### config.mk
export PLATFORM = ihp-sg13g2
export DESIGN_NAME = io_pinmux_wb_flat
export DESIGN_NICKNAME = d
export VERILOG_FILES = /design/src/rtl/io_pinmux_wb_if.sv /design/src/rtl/io_pinmux_wb.sv /design/src/flat_wrapper.sv
export SDC_FILE = /design/constraint.sdc
export NUM_CORES = 1
export LEC_CHECK = 0
export CAP_MARGIN = 10
export CELL_PAD_IN_SITES_DETAIL_PLACEMENT = 0
export CELL_PAD_IN_SITES_GLOBAL_PLACEMENT = 1
export CORE_UTILIZATION = 45
export CTS_CLUSTER_SIZE = 7
export DETAILED_ROUTE_END_ITERATION = 8
export DONT_BUFFER_PORTS = 1
export PLACE_DENSITY_LB_ADDON = 0.1
export SETUP_SLACK_MARGIN = 0.02
export SKIP_CTS_REPAIR_TIMING = 1
export SYNTH_ARGS = -nofsm -noshare
export SYNTH_HDL_FRONTEND = slang
export SYNTH_SLANG_ARGS = --single-unit
export TNS_END_PERCENT = 20
### constraint.sdc
create_clock -name wb_clk_i -period 25.7 [get_ports wb_clk_i]
set_input_delay 5.14 -clock wb_clk_i [delete_from_list [all_inputs] [get_ports wb_clk_i]]
set_output_delay 5.14 -clock wb_clk_i [all_outputs]
set_load 0.05 [all_outputs]
### src/rtl/io_pinmux_wb_if.sv
// Wishbone slave bundle for the IO pad multiplexer.
// Byte-addressed, 32-bit data, single-cycle ack.
interface io_pinmux_wb_if;
  logic        stb;
  logic        cyc;
  logic        we;
  logic [3:0]  sel;
  logic [31:0] adr;
  logic [31:0] dat_w;
  logic [31:0] dat_r;
  logic        ack;

  modport master (
    output stb, cyc, we, sel, adr, dat_w,
    input  ack, dat_r
  );

  modport slave (
    input  stb, cyc, we, sel, adr, dat_w,
    output ack, dat_r
  );
endinterface

### src/rtl/io_pinmux_wb.sv
// Wishbone-configurable pad multiplexer: per-pad function select,
// GPIO bank, synchronised input sampling and rising-edge interrupts.
module io_pinmux_wb #(
  parameter int          NPADS       = 38,
  parameter int          SYNC_STAGES = 2,
  parameter logic [31:0] BASE_ADDR   = 32'h3000_0000
) (
  input  logic                 wb_clk_i,
  input  logic                 wb_rst_i,
  io_pinmux_wb_if.slave        wbs,
  input  logic [3*NPADS-1:0]   func_out,
  input  logic [3*NPADS-1:0]   func_oeb,
  output logic [NPADS-1:0]     func_in,
  input  logic [NPADS-1:0]     io_in,
  output logic [NPADS-1:0]     io_out,
  output logic [NPADS-1:0]     io_oeb,
  output logic                 irq
);

  logic [NPADS-1:0]   gpio_out;
  logic [NPADS-1:0]   gpio_oeb;
  logic [NPADS-1:0]   ie;
  logic [NPADS-1:0]   is_q;
  logic [2*NPADS-1:0] sel_q;
  logic [SYNC_STAGES-1:0][NPADS-1:0] sync_q;
  logic [NPADS-1:0]   prev_q;
  logic [NPADS-1:0]   rise;

  logic [63:0]  out64, oeb64, in64, ie64, is64;
  logic [127:0] sel128;
  logic [63:0]  out_n, oeb_n, ie_n, is_n, clr64, set64;
  logic [127:0] sel_n;

  logic        req, hit, wr;
  logic [7:0]  off;
  logic [31:0] bm, wd, rdata;
  logic        unused_bits;

  function automatic logic [31:0] merge(
    input logic [31:0] old,
    input logic [31:0] nw,
    input logic [31:0] m
  );
    return (old & ~m) | (nw & m);
  endfunction

  assign req = wbs.stb & wbs.cyc & ~wbs.ack;
  assign hit = wbs.adr[31:8] == BASE_ADDR[31:8];
  assign off = wbs.adr[7:0];
  assign wr  = req & wbs.we & hit;
  assign bm  = {{8{wbs.sel[3]}}, {8{wbs.sel[2]}},
                {8{wbs.sel[1]}}, {8{wbs.sel[0]}}};
  assign wd  = wbs.dat_w & bm;

  assign func_in = io_in;
  assign rise    = sync_q[SYNC_STAGES-1] & ~prev_q & ie;

  // Zero-extended 64-pad views keep the register map independent of NPADS.
  always_comb begin
    out64  = '0;
    oeb64  = '0;
    in64   = '0;
    ie64   = '0;
    is64   = '0;
    sel128 = '0;
    set64  = '0;
    out64[NPADS-1:0]    = gpio_out;
    oeb64[NPADS-1:0]    = gpio_oeb;
    in64[NPADS-1:0]     = sync_q[SYNC_STAGES-1];
    ie64[NPADS-1:0]     = ie;
    is64[NPADS-1:0]     = is_q;
    sel128[2*NPADS-1:0] = sel_q;
    set64[NPADS-1:0]    = rise;
  end

  always_comb begin
    out_n = out64;
    oeb_n = oeb64;
    ie_n  = ie64;
    sel_n = sel128;
    clr64 = '0;
    if (wr) begin
      unique case (off)
        8'h00: out_n[31:0]  = merge(out64[31:0], wbs.dat_w, bm);
        8'h04: out_n[63:32] = merge(out64[63:32], wbs.dat_w, bm);
        8'h08: oeb_n[31:0]  = merge(oeb64[31:0], wbs.dat_w, bm);
        8'h0C: oeb_n[63:32] = merge(oeb64[63:32], wbs.dat_w, bm);
        8'h18: ie_n[31:0]   = merge(ie64[31:0], wbs.dat_w, bm);
        8'h1C: ie_n[63:32]  = merge(ie64[63:32], wbs.dat_w, bm);
        8'h20: clr64[31:0]  = wd;
        8'h24: clr64[63:32] = wd;
        8'h40: sel_n[31:0]   = merge(sel128[31:0], wbs.dat_w, bm);
        8'h44: sel_n[63:32]  = merge(sel128[63:32], wbs.dat_w, bm);
        8'h48: sel_n[95:64]  = merge(sel128[95:64], wbs.dat_w, bm);
        8'h4C: sel_n[127:96] = merge(sel128[127:96], wbs.dat_w, bm);
        default: ;
      endcase
    end
    // A new edge in the same cycle as a W1C keeps the bit set.
    is_n = (is64 & ~clr64) | set64;
  end

  always_comb begin
    rdata = '0;
    if (hit) begin
      unique case (off)
        8'h00: rdata = out64[31:0];
        8'h04: rdata = out64[63:32];
        8'h08: rdata = oeb64[31:0];
        8'h0C: rdata = oeb64[63:32];
        8'h10: rdata = in64[31:0];
        8'h14: rdata = in64[63:32];
        8'h18: rdata = ie64[31:0];
        8'h1C: rdata = ie64[63:32];
        8'h20: rdata = is64[31:0];
        8'h24: rdata = is64[63:32];
        8'h40: rdata = sel128[31:0];
        8'h44: rdata = sel128[63:32];
        8'h48: rdata = sel128[95:64];
        8'h4C: rdata = sel128[127:96];
        default: rdata = '0;
      endcase
    end
  end

  assign unused_bits = ^{out_n, oeb_n, ie_n, is_n, sel_n};

  always_ff @(posedge wb_clk_i or posedge wb_rst_i) begin
    if (wb_rst_i) begin
      wbs.ack   <= 1'b0;
      wbs.dat_r <= '0;
      gpio_out  <= '0;
      gpio_oeb  <= '1;
      ie        <= '0;
      is_q      <= '0;
      sel_q     <= '0;
      sync_q    <= '0;
      prev_q    <= '0;
      irq       <= 1'b0;
    end else begin
      wbs.ack   <= req;
      wbs.dat_r <= req ? rdata : '0;
      gpio_out  <= out_n[NPADS-1:0];
      gpio_oeb  <= oeb_n[NPADS-1:0];
      ie        <= ie_n[NPADS-1:0];
      is_q      <= is_n[NPADS-1:0];
      sel_q     <= sel_n[2*NPADS-1:0];
      sync_q    <= {sync_q[SYNC_STAGES-2:0], io_in};
      prev_q    <= sync_q[SYNC_STAGES-1];
      irq       <= |is_q;
    end
  end

  always_comb begin
    io_out = gpio_out;
    io_oeb = gpio_oeb;
    for (int i = 0; i < NPADS; i++) begin
      for (int f = 0; f < 3; f++) begin
        if (sel_q[2*i +: 2] == 2'(f + 1)) begin
          io_out[i] = func_out[f*NPADS + i];
          io_oeb[i] = func_oeb[f*NPADS + i];
        end
      end
    end
  end

endmodule
### src/flat_wrapper.sv
// flat-port wrapper written by rule: the top's interface ports become plain ports
module io_pinmux_wb_flat 
#(
  parameter int          NPADS       = 38,
  parameter int          SYNC_STAGES = 2,
  parameter logic [31:0] BASE_ADDR   = 32'h3000_0000
)
  (wb_clk_i, wb_rst_i, func_out, func_oeb, func_in, io_in, io_out, io_oeb, irq, wbs_stb, wbs_cyc, wbs_we, wbs_sel, wbs_adr, wbs_dat_w, wbs_ack, wbs_dat_r);
  io_pinmux_wb_if wbs_i ();
  input  logic wb_clk_i;
  input  logic wb_rst_i;
  input  logic [3*NPADS-1:0] func_out;
  input  logic [3*NPADS-1:0] func_oeb;
  output logic [NPADS-1:0] func_in;
  input  logic [NPADS-1:0] io_in;
  output logic [NPADS-1:0] io_out;
  output logic [NPADS-1:0] io_oeb;
  output logic irq;
  input wire logic [$bits(wbs_i.stb)-1:0] wbs_stb;
  input wire logic [$bits(wbs_i.cyc)-1:0] wbs_cyc;
  input wire logic [$bits(wbs_i.we)-1:0] wbs_we;
  input wire logic [$bits(wbs_i.sel)-1:0] wbs_sel;
  input wire logic [$bits(wbs_i.adr)-1:0] wbs_adr;
  input wire logic [$bits(wbs_i.dat_w)-1:0] wbs_dat_w;
  output wire logic [$bits(wbs_i.ack)-1:0] wbs_ack;
  output wire logic [$bits(wbs_i.dat_r)-1:0] wbs_dat_r;
  assign wbs_i.stb = wbs_stb;
  assign wbs_i.cyc = wbs_cyc;
  assign wbs_i.we = wbs_we;
  assign wbs_i.sel = wbs_sel;
  assign wbs_i.adr = wbs_adr;
  assign wbs_i.dat_w = wbs_dat_w;
  assign wbs_ack = wbs_i.ack;
  assign wbs_dat_r = wbs_i.dat_r;
  io_pinmux_wb #(.NPADS(NPADS), .SYNC_STAGES(SYNC_STAGES), .BASE_ADDR(BASE_ADDR)) u_core (.wb_clk_i(wb_clk_i), .wb_rst_i(wb_rst_i), .wbs(wbs_i), .func_out(func_out), .func_oeb(func_oeb), .func_in(func_in), .io_in(io_in), .io_out(io_out), .io_oeb(io_oeb), .irq(irq));
endmodule
* Word level (Yosys, flattened, before mapping) *
Cells that the tools add are included.

storage, ports and cells
  bits in registers = 376
  bits in latches = 0
  RAM bits = 0
  memory bits (read-only) = 0
  output and inout port bits = 148
  memories = 0

operators by class
  add/sub/neg operators = 0
  multipliers = 0
  div/mod/pow operators = 0
  $lt $le $gt $ge = 0
  eq/ne operators = 127
  shift-type cells = 0
  mux-type cells = 234
  bitwise gates (word level) = 31
  reduce and logical (&&, ||, !) cells = 11

operator list
  kind                                                               count
  32-bit case mux with 13 select lines                               1
  1-bit two-way mux                                                  228
  32-bit bitwise AND                                                 6
  32-bit bitwise OR                                                  5
  2-bit == test, second input constant                               76
  38-bit bitwise AND                                                 3
  32-bit two-way mux                                                 3
  2-bit by 1-bit == test with 1-bit output, second input constant    38
  38-bit NOT                                                         2
  38-bit two-way mux                                                 1
  38-bit bitwise OR                                                  1
  38-bit OR reduction                                                1
  8-bit by 5-bit == test with 1-bit output, second input constant    4
  32-bit NOT                                                         1
  24-bit by 22-bit == test with 1-bit output, second input constant  1
  8-bit by 7-bit == test with 1-bit output, second input constant    3
  6-bit bitwise AND                                                  3
  6-bit bitwise OR                                                   3
  2-bit AND reduction                                                9
  8-bit by 4-bit == test with 1-bit output, second input constant    2
  8-bit by 6-bit == test with 1-bit output, second input constant    2
  12-bit bitwise AND                                                 1
  12-bit bitwise OR                                                  1
  8-bit by 3-bit == test with 1-bit output, second input constant    1
  4 further kinds                                                    7

* Depth between registers and ports, before layout *
Gate-level depths: netlist of the first run.

  depth in word-level cells = 8
  gate-level depth with buffers = 9
  depth with buffers taken out = 5

* Worst setup path before layout of the first run *
OpenSTA, ideal clock, no wires.

  path type = input -> output
  start point = in func_oeb[76]
  end point = out io_oeb[0]
  arrival time = 5.451 ns
  data required time = 20.560 ns
  setup slack = 15.109 ns
  stages on the path = 1
  buffers on the path = 0
  path through = mux4_1

on the way
  longest elaborated chain between the ends = 1

ends and longest elaborated chain
  what               RTL line             RTL
  start, declared    flat_wrapper.sv:13   input logic [3*NPADS-1:0] func_oeb;
  1-bit two-way mux  io_pinmux_wb.sv:159  if (sel_q[2*i +: 2] == 2'(f + 1)) begin
  end, declared      flat_wrapper.sv:17   output logic [NPADS-1:0] io_oeb;

Every way passes these cells.

* Worst setup path in the final report of the first run *
  start point = in func_oeb[87]
  end point = out io_oeb[11]

Same word-level chain as after synthesis.

==> metrics.md, run 1 <==
| Metric | Value |
|---|---|
| Clock power frac | 39.1% |
| CTS clk-pin slew, worst paths | 20 ps |
| H-tree depth | 3 |
| Worst EP arrival | 5540 ps |
| Hold_sp | u_core.sync_q[32] |
| Vias | 11360 |
| Largest delay share family, worst path | multiplexers |
| Slew Viols, Final | 0 |
| Via-per-instance ratio | 8.017 |
| Worst path depth | 1 |
| Net Sw Frac | 14.29% |
| Initial Util | 45.75% |
| Antenna diodes | 0 |
| Final ANT Viol Nets | 0 |
| Status | finished, final reports clean |
| Internal | 1.129 mW |
| Worst reg2reg startpoint | u_core.wbs.ack |
| Crit-path cells | mux4_1 |
| Total Power | 1.321 mW |
| Yosys cell types | 30 |
| Final TNS setup | 0 ps |
| Hold path cells | 0 |
| IO Pins | 487 |
| Hold Slack | 190.4 ps |
| Max-fanout violation count | 0 |
| Max Fclk | 93.66 MHz |
| Vias in the first global route | 12350 |
| Cell Pwr Density | 39.22 mW/mm^2 |
| Hold Fails Final Rpt | 0 |
| Part of the power in registers | 59.8% |
| # Taps | 0 |
| Fin crit share | 41.55% |
| Syn nets | 1741 |
| Synth-to-Final Area Change | 6.686% |
| Minimum clock period | 10680 ps |
| Crit. Startpoint | func_oeb[87] |
| Initial antenna violation count | 1 |
| DIE AREA | 0.08990 mm^2 |
| Placed cells | 1351 |
| Share of cells above drive strength 1 | 5.152% |
| IO Port Bufs | 0 |
| Gr ovfl total | 0 |
| Max_cap viols | 0 |
| Core footprint | 0.06898 mm^2 |
| Nets | 1755 |
| Syn Area/Cell | 22.51 um^2 |
| Non-filler instance count after layout | 1417 |
| First-pass GRT wire length | 113400 um |
| Sequential area share after synthesis | 58.37% |
| DP Wirelength | 65230 um |
| Row cnt | 69 |
| CTS tree | built |
| First-pass iteration count of the detailed router | 5 |
| Slowest cell on the critical path | mux4_1 |
| Sw power | 188.8 uW |
| Crit Path Max Fanout | 1 |
| Die height | 299.8 um |
| Synth Instances | 1402 |
| Synth Flop Type | dfrbpq_1 |
| Post-synthesis cell area | 0.03156 mm^2 |
| Root Driver | buf_8 |
| R2R cell count | 7 |
| YS warnings | 1 |
| CP Class | in -> out |
| CP Capture Type | primary output |
| RSZ-0062 raised after global routing | no |
| Pin count of the biggest net entering global routing | 20 |
| Routed WL | 81780 um |
| Slowest stage delay, CP | 390 ps |
| Num CTS Buffers | 63 |
| WL/cell | 57.72 um |
| HP Class | reg -> reg |
| WP buf/inv | 0 |
| Final worst clock skew | 12.31 ps |
| P_leak | 2427 nW |
| Filler Cells Inserted | 3757 |
| GRT Total Usage | 11.54% |
| Gate power share | 1.2% |
| Later-pin clock latency in the skew report | 350 ps |
| Residual DRC count | 0 |
| Rel. slew slack | 68.82% |
| Die X | 299.8 um |
| Clock sinks | 376 |
| Startpoint Class | input port |
| Maximum VDD drop | 810.4 uV |
| WP data required | 20560 ps |
| Least-Margin Pin Slew | 781.7 ps |
| #FFs+latches synth | 376 |
| Final number of setup-violating endpoints | 0 |
| Clock Path Buffers | 3 |
| Placer congestion estimate | 0.6035 |
| Initial DRC count | 750 |
[layout by cell type, fill, tap and decap left out, types with 23 or more instances in the layout]
| master | n |
|---|---|
| nand4_1 | 23 |
| mux4_1 | 77 |
| buf_16 | 56 |
| a22oi_1 | 81 |
| nand2_1 | 76 |
| mux2_1 | 159 |
| inv_1 | 44 |
| dfrbpq_1 | 376 |
| buf_1 | 123 |
| a21oi_1 | 26 |
| nand3_1 | 61 |
| o21ai_1 | 155 |
[Yosys cell counts (6+ instances only)]
master / count / area (um^2)
nand2b_1: 16 / 145.2
a22oi_1: 81 / 878.7
dfrbpq_1: 376 / 18420
mux2_1: 159 / 2885
nand3b_1: 6 / 76.20
nand2_1: 76 / 551.6
mux4_1: 77 / 2934
nor2b_1: 19 / 172.4
buf_4: 27 / 391.9
and4_1: 10 / 145.2
a21oi_1: 26 / 235.9
nor4_1: 14 / 152.4
nor2_1: 17 / 123.4
inv_1: 44 / 239.5
buf_1: 109 / 791.1
o21ai_1: 155 / 1406
buf_2: 37 / 335.7
a221oi_1: 16 / 232.2
nand4_1: 23 / 250.4
and2_1: 20 / 181.4
nand3_1: 61 / 553.4
[layout make-up]
class	instances	area [um^2]	share of cell area, %
Sequential cell	376	18420	54.71
Multi-Input combinational cell	808	11360	33.73
Clock buffer	65	2752	8.175
Timing Repair Buffer	123	892.7	2.651
Inverter	44	239.5	0.7113
Clock inverter	1	7.258	0.02156
[worst paths after layout]
kind	endpoint	slack, ps
setup / recovery	io_oeb[11]	15020
hold / removal	u_core.in64[32]	190
setup reg to reg	u_core.sel_q[59]	23310
hold reg to reg	u_core.in64[32]	190
max in group asynchronous	u_core.sel_q[7]	18400
min in group asynchronous	u_core.sync_q[23]	5020
[registers in the layout (all words and copies together) (netlist names)]
register / cells
u_core.is_q: 38
u_core.in64: 38
u_core.ie: 38
u_core.sel_q: 76
u_core.gpio_oeb: 38
u_core.prev_q: 38
u_core.gpio_out: 38
u_core.wbs.ack: 1
u_core.irq: 1
u_core.wbs.dat_r: 32
u_core.sync_q: 38
[power groups by stage]
stage | Clock (mW) | Combinational, mW | Sequential [mW]
final | 0.516 | 0.0154 | 0.789
after CTS | 0.517 | 0.0155 | 0.789
after global routing | 0.539 | 0.0169 | 0.789
after floorplan | 0 | 0.0201 | 0.810
after detailed placement | 0 | 0.0154 | 0.795
after global placement | 0 | 0.0153 | 0.795
[kinds of logic (layout without fill, tap and decap cells)]
| logic type | count (synthesis) | after routing | synth area share, % |
|---|---|---|---|
| AOI/OAI and AO/OA | 280 | 280 | 8.805 |
| buffers and inverters | 218 | 233 | 5.646 |
| DFF | 376 | 376 | 58.37 |
| muxes | 236 | 236 | 18.44 |
| and+or+nand+nor | 292 | 292 | 8.739 |
[layer usage]
metal / GRT usage [%] / vias up / wire length, um
Metal5: 0.09594 / - / 249
Metal4: 0.1137 / 12 / 1461
Metal3: 21.31 / 230 / 41760
Metal2: 24.84 / 5594 / 38310
Metal1: - / 5524 / -
[metrics by stage]
stage                     cell area [um^2]  setup slack (ps)  util, %
after CTS                            33670             15000    48.81
final                                33670             15020    48.81
after global placement               30910             15000    44.81
after detailed placement             30910             15000    44.81
after floorplan                      31560             14020        -
after global routing                 33670             14990    48.81
(Power assumes the default switching activity.)
==> inputs of run 2 (changes only) <==
--- a/config.mk
+++ b/config.mk
@@ -5,6 +5,7 @@
 export SDC_FILE = /design/constraint.sdc
 export NUM_CORES = 1
 export LEC_CHECK = 0
+export ABC_AREA = 1
 export CAP_MARGIN = 10
 export CELL_PAD_IN_SITES_DETAIL_PLACEMENT = 0
 export CELL_PAD_IN_SITES_GLOBAL_PLACEMENT = 1
==> constraint.sdc (replaced) <==
create_clock -name wb_clk_i -period 10 [get_ports wb_clk_i]
set_input_delay 2 -clock wb_clk_i [delete_from_list [all_inputs] [get_ports wb_clk_i]]
set_output_delay 2 -clock wb_clk_i [all_outputs]
set_load 0.05 [all_outputs]
==> run 2 against run 1 <==
Clock power rose to 2.8 times the previous value. Synthesized cell count rose by 83%. Utilization fell by 2.4 points. Sequential share of layout area fell by 6.8 points. Register-to-register slack got worse by 16000 ps. Worst hold slack got worse by 0.85 ps. Critical path depth rose by 2. Critical path type unchanged. Design area rose by 14%. Highest routed layer unchanged.
==> metrics.md, run 2 <==
| Metric | Value |
|---|---|
| Status | finished, final reports clean |
| Hold Fails Final Rpt | 0 (unchanged) |
| Final ANT Viol Nets | 0 (unchanged) |
| CTS tree | built |
| Synth area leaders | dfrbpq_1 (49%), nand2_1 (16%), nand4_1 (5.9%), a22oi_1 (4.1%), inv_1 (3.6%) |
| Crit-path cells | a21o_1 > o21ai_1 > a22oi_1 |
| Max-fanout violation count | 0 (unchanged) |
| Worst path depth | 3 (+2) |
| Core footprint | 0.08287 mm^2 (+20%) |
| Total Power | 3.491 mW (+160%) |
| # Taps | 0 (unchanged) |
| Part of the power in registers | 58.0% (-1.8 points) |
| Cell Pwr Density | 90.78 mW/mm^2 (+130%) |
| Vias in the first global route | 17020 (+38%) |
| Via-per-instance ratio | 7.000 (-13%) |
| Rel. slew slack | 67.30% (-1.5 points) |
| First-pass iteration count of the detailed router | 5 (unchanged) |
| Num CTS Buffers | 63 (unchanged) |
| Placer congestion estimate | 0.6180 (+2.4%) |
| Fin crit share | 46.24% |
| Top-count cell post-synth | nand2_1 |
| CP Class | in -> out |
| Root Driver | buf_16 |
| RSZ-0062 raised after global routing | no |
| Antenna diodes | 0 (unchanged) |
| H-tree depth | 3 (unchanged) |
| Internal | 2.973 mW (+160%) |
| Worst reg2reg startpoint | u_core.wbs.ack |
| DP Wirelength | 82150 um (+26%) |
| Synth-to-Final Area Change | 2.495% |
| #FFs+latches synth | 376 (unchanged) |
| Nets | 2858 (+63%) |
| R2R cell count | 12 (+5) |
| Die X | 323.8 um (+8.0%) |
| Syn nets | 2904 (+67%) |
| Pin count of the biggest net entering global routing | 56 (+180%) |
| Commonest non-fill, non-tap cells in the layout | nand2_1 (813), dfrbpq_1 (376), inv_1 (248) |
| Initial DRC count | 1263 (+68%) |
| Gr ovfl total | 0 (unchanged) |
| First-pass GRT wire length | 144100 um (+27%) |
| Net Sw Frac | 14.76% (+0.46 points) |
| Syn Area/Cell | 14.63 um^2 (-35%) |
| Later-pin clock latency in the skew report | 290 ps (-60 ps) |
| Sequential standard cell area | 0.01842 mm^2 (unchanged) |
| Initial Util | 45.27% (-0.48 points) |
| Final worst clock skew | 6.549 ps (-5.758 ps) |
| Clock Path Buffers | 3 (unchanged) |
| FF-to-FF End | u_core.gpio_oeb[24] |
| Synth cell count leaders | nand2_1 (813), dfrbpq_1 (376), inv_1 (248) |
| Max_cap viols | 0 (unchanged) |
| CP Capture Type | primary output |
| Least-Margin Pin Slew | 819.8 ps (+38.14 ps) |
| Final number of setup-violating endpoints | 0 (unchanged) |
| IO Pins | 487 (unchanged) |
| Maximum VDD drop | 3128 uV (+290%) |
| Synth Flop Type | dfrbpq_1 |
| Hold Slack | 189.6 ps (-0.8510 ps) |
| CTS clk-pin slew, worst paths | 20 ps (about the same) |
| Post-synthesis cell area | 0.03752 mm^2 (+19%) |
| Filler Cells Inserted | 4949 (+32%) |
| Max reg flops | 76 (unchanged) |
| YS warnings | 1 (unchanged) |
| Die height | 323.8 um (+8.0%) |
| WL/cell | 40.58 um (-30%) |
| Initial antenna violation count | 3 (+2) |
| Worst EP arrival | 2620 ps (-2920 ps) |
| WP buf/inv | 0 (unchanged) |
| Startpoint Class | input port |
| Final TNS setup | 0 ps (unchanged) |
| Row cnt | 76 (+10%) |
| Max Fclk | 216.3 MHz |
| Clock power frac | 40.6% (+1.5 points) |
| Yosys cell types | 29 (-3.3%) |
| Worst Hold End | u_core.in64[28] |
| Hold path cells | 0 (unchanged) |
| Clock sinks | 376 (unchanged) |
| Gate power share | 1.4% (+0.2 points) |
| Slew Viols, Final | 0 (unchanged) |
| WP data required | 8000 ps (-12560 ps) |
| Vias | 17640 (+55%) |
| HP Class | reg -> reg |
| Residual DRC count | 0 (unchanged) |
| Footprint of the multi-input gates | 0.01446 mm^2 (+27%) |
| Largest delay share family, worst path | compound AO/OA/AOI/OAI gates |
| Minimum clock period | 4624 ps |
| Synth Instances | 2565 (+83%) |
| Slowest cell on the critical path | a22oi_1 |
| R2r setup slk | 7460 ps (-15850 ps) |
| Hold_sp | u_core.sync_q[28] |
| Largest area contributor in the netlist | dfrbpq_1 |
| P_leak | 2951 nW (+22%) |
| Routed WL | 102300 um (+25%) |
| IO Port Bufs | 0 (unchanged) |
| GRT Total Usage | 12.38% (+0.84 points) |
| Slowest stage delay, CP | 380 ps (about the same) |
| Sequential area share after synthesis | 49.10% (-9.3 points) |
| Sw power | 515.1 uW (+170%) |
| Crit Path Max Fanout | 1 (unchanged) |
| Share of cells above drive strength 1 | 3.333% (-1.8 points) |
| Share of the synthesized area in the top cell type | 49.10% (-9.3 points) |
| Commonest non-fill, non-tap cell in the layout | nand2_1 |
| Reg with most FFs | u_core.sel_q |
| DIE AREA | 0.1048 mm^2 (+17%) |
==> run 2: power by group through the flow <==
stage | clock (mW) | sequential, mW | combinational, mW
after detailed placement | 0 | 2.04 | 0.0494
final | 1.42 | 2.02 | 0.0495
after global placement | 0 | 2.04 | 0.0485
after floorplan | 0 | 2.08 | 0.0621
after CTS | 1.42 | 2.03 | 0.0496
after global routing | 1.47 | 2.03 | 0.0551
==> run 2: logic make-up (layout without fill, tap and decap cells) <==
family | after synthesis | count (layout) | share of synthesized area [%]
simple gates | 1383 | 1383 | 30.46
flops | 376 | 376 | 49.10
xor+xnor | 31 | 31 | 1.199
buf+inv | 534 | 489 | 12.37
compound gates | 241 | 241 | 6.878
==> run 2: worst max path at each step <==
stage               slack [ps]                  to          from
finish                    5380          io_out[21]  func_out[21]
global route              5350          io_out[21]  func_out[21]
CTS                       5380          io_out[21]  func_out[21]
detailed placement        5380          io_out[21]  func_out[21]
global placement          5390          io_out[21]  func_out[21]
floorplan                 1460  u_core.gpio_oeb[0]      wb_rst_i
==> run 2: area by class of cell <==
| cell class | count | share of cell area, % |
|---|---|---|
| Sequential cell | 376 | 47.90 |
| Clock buffer | 65 | 7.667 |
| Inverter | 250 | 3.548 |
| Multi-Input combinational cell | 1655 | 37.60 |
| Clock inverter | 1 | 0.01887 |
| Timing Repair Buffer | 173 | 3.265 |
==> run 2: per-layer routing <==
layer   share of wire [%]  vias to the layer above  wire (um)  global-route usage, %
Metal4                4.0                       10       4048                 0.1503
Metal2                 54                     8613      54780                  31.93
Metal5              0.088                        -         90                      0
Metal1                  -                     8509          -                      -
Metal3                 42                      508      43350                  18.69
==> run 2: worst reg2reg max path, stage by stage (launching register included) <==
cell      delay (ps)
dfrbpq_1         300
nor2_2           140
nand2_1          110
nor3_2           310
buf_1            280
buf_1            190
buf_1            160
buf_1            160
buf_1            190
buf_1            200
buf_1            200
nand4_1          130
nand2_1           60
==> run 2: metrics by stage <==
step	instance area, um^2	worst slack, ps	cells	util (%)
3_5_place_dp	35500	5382	2454	42.84
6_report	38460	5376	2520	46.40
5_1_grt	38460	5349	2520	46.40
3_3_place_gp	35500	5386	2454	42.84
2_1_floorplan	37520	1464	2565	-
4_1_cts	38460	5382	2520	46.40
==> inputs of run 3 (changes only) <==
==> constraint.sdc (replaced) <==
create_clock -name wb_clk_i -period 4.8 [get_ports wb_clk_i]
set_input_delay 0.96 -clock wb_clk_i [delete_from_list [all_inputs] [get_ports wb_clk_i]]
set_output_delay 0.96 -clock wb_clk_i [all_outputs]
set_load 0.05 [all_outputs]
==> run 3 against run 2 <==
Non-clock buffer count stayed put. Die area did not move. Critical path depth rose by 5. Sequential power is 110% higher. Largest power group unchanged.
==> metrics.md, run 3 (same netlist as run 2, synthesis figures left out) <==
| Metric | Value |
|---|---|
| Metal2 Track Usage GR | 32.59% (+0.67 points) |
| Gate power share | 1.4% (about the same) |
| Final TNS setup | 0 ps (unchanged) |
| GRT Total Usage | 12.54% (+0.16 points) |
| Antenna diodes | 0 (unchanged) |
| Hold Fails Final Rpt | 0 (unchanged) |
| WL/cell | 41.01 um (+1.0%) |
| HP Class | reg -> reg |
| Minimum clock period | 2852 ps |
| Max Fclk | 350.6 MHz |
| Util after Layout | 46.42% (about the same) |
| Final worst clock skew | 8.703 ps (+2.154 ps) |
| Vias in the first global route | 17020 (-0.047%) |
| Crit Path Max Fanout | 8 (+7) |
| Rel. slew slack | 70.31% (+3.0 points) |
| Cell Pwr Density | 189.1 mW/mm^2 (+110%) |
| IO Pins | 487 (unchanged) |
| Sw power | 1.078 mW (+110%) |
| Initial DRC count | 1288 (+2.0%) |
| Die X | 323.8 um (unchanged) |
| Least-Margin Pin Slew | 744.4 ps (-75.44 ps) |
| Hold Slack | 189.8 ps (+0.2240 ps) |
| Gr ovfl total | 0 (unchanged) |
| GR peak layer | Metal2 |
| Num CTS Buffers | 63 (unchanged) |
| Maximum VDD drop | 4804 uV (+54%) |
| RSZ-0062 raised after global routing | no |
| First-pass GRT wire length | 145100 um (+0.74%) |
| Reg with most FFs | u_core.sel_q |
| Clock Path Buffers | 3 (unchanged) |
| CTS clk-pin slew, worst paths | 20 ps (about the same) |
| WP data required | 4960 ps (-3040 ps) |
| Initial antenna violation count | 1 (-2) |
| Commonest non-fill, non-tap cells in the layout | nand2_1 (813), dfrbpq_1 (376), inv_1 (247) |
| Final number of setup-violating endpoints | 0 (unchanged) |
| Row cnt | 76 (unchanged) |
| Core footprint | 0.08287 mm^2 (unchanged) |
| Max_cap viols | 0 (unchanged) |
| Share of cells above drive strength 1 | 3.571% (+0.24 points) |
| P_leak | 2955 nW (+0.12%) |
| # Taps | 0 (unchanged) |
| CP Class | in -> reg |
| Die height | 323.8 um (unchanged) |
| Placer congestion estimate | 0.6351 (+2.8%) |
| Metal3 Usage GRT | 18.56% (-0.13 points) |
| Internal | 6.194 mW (+110%) |
| Later-pin clock latency in the skew report | 290 ps (about the same) |
| DIE AREA | 0.1048 mm^2 (unchanged) |
| Slew Viols, Final | 0 (unchanged) |
| Status | finished, final reports clean |
| H-tree depth | 3 (unchanged) |
| Startpoint Class | input port |
| DP Wirelength | 84110 um (+2.4%) |
| Via-per-instance ratio | 6.964 (-0.52%) |
| Clock power frac | 40.6% (about the same) |
| Fin crit share | 59.42% |
| CP Capture Type | register |
| Commonest non-fill, non-tap cell in the layout | nand2_1 |
| Net Sw Frac | 14.82% (+0.059 points) |
| Worst EP arrival | 3010 ps (+390 ps) |
| Clock sinks | 376 (unchanged) |
| Routed WL | 103300 um (+1.0%) |
| Max reg flops | 76 (unchanged) |
| CTS tree | built |
| Nets | 2858 (unchanged) |
| Pin count of the biggest net entering global routing | 56 (unchanged) |
| Max-fanout violation count | 0 (unchanged) |
| Final ANT Viol Nets | 0 (unchanged) |
| Initial Util | 45.27% (unchanged) |
| IO Port Bufs | 0 (unchanged) |
| Vias | 17550 (-0.52%) |
| Part of the power in registers | 58.0% (about the same) |
| Residual DRC count | 0 (unchanged) |
| Grt Metal4 use | 0.3615% (+0.21 points) |
| First-pass iteration count of the detailed router | 5 (unchanged) |
| Root Driver | buf_16 |
| Synth-to-Final Area Change | 2.524% (about the same) |
run 3: final cells by class:
type                            count  area (um^2)
Clock inverter                      1        7.258
Clock buffer                       65         2948
Inverter                          250         1366
Multi-Input combinational cell   1655        14460
Fill cell                        4950        44410
Timing Repair Buffer              173         1265
Sequential cell                   376        18420
run 3: power groups by stage:
stage	Sequential, mW	Clock (mW)	Combinational [mW]
2_1_floorplan	4.28	0	0.129
3_5_place_dp	4.25	0	0.105
6_report	4.22	2.95	0.105
4_1_cts	4.22	2.96	0.106
5_1_grt	4.22	3.06	0.117
3_3_place_gp	4.25	0	0.104
run 3: routing by layer:
| metal | vias up | wire [um] |
|---|---|---|
| Metal1 | 8517 | - |
| Metal4 | 8 | 5326 |
| Metal3 | 649 | 43090 |
| Metal5 | - | 35 |
| Metal2 | 8375 | 54890 |
run 3: path summary, 6_finish.rpt:
| path | slack (ps) | startpoint | cells past startpoint | end |
|---|---|---|---|---|
| worst max-delay path | 1950 | wbs_adr[0] | 8 | u_core.wbs.dat_r[29] |
| worst min-delay path | 190 | u_core.sync_q[14] | 0 | u_core.in64[14] |
| worst max register to register | 2490 | u_core.wbs.ack | 10 | u_core.sel_q[56] |
| worst min register to register | 190 | u_core.sync_q[14] | 0 | u_core.in64[14] |
| max in group asynchronous | 2700 | wb_rst_i | 6 | u_core.sync_q[7] |
| min in group asynchronous | 870 | wb_rst_i | 1 | u_core.in64[25] |
run 3: per-stage QoR:
step                cells  cell area, um^2  total power [mW]  worst slack (ps)
finish               2520            38470             7.275              1948
global route         2520            38470             7.401              1748
CTS                  2520            38470             7.280              1953
detailed placement   2454            35510             4.354              1649
global placement     2454            35510             4.352              1654
floorplan            2565            37520             4.405             442.2
run 3: worst max-delay path, cell delays in order:
cell and delay [ps]:
nor2_2 100, nand3_1 510, nor2_1 730, buf_1 320
nand2_1 200, nand4_1 80, nor2_1 40, nor2b_1 60
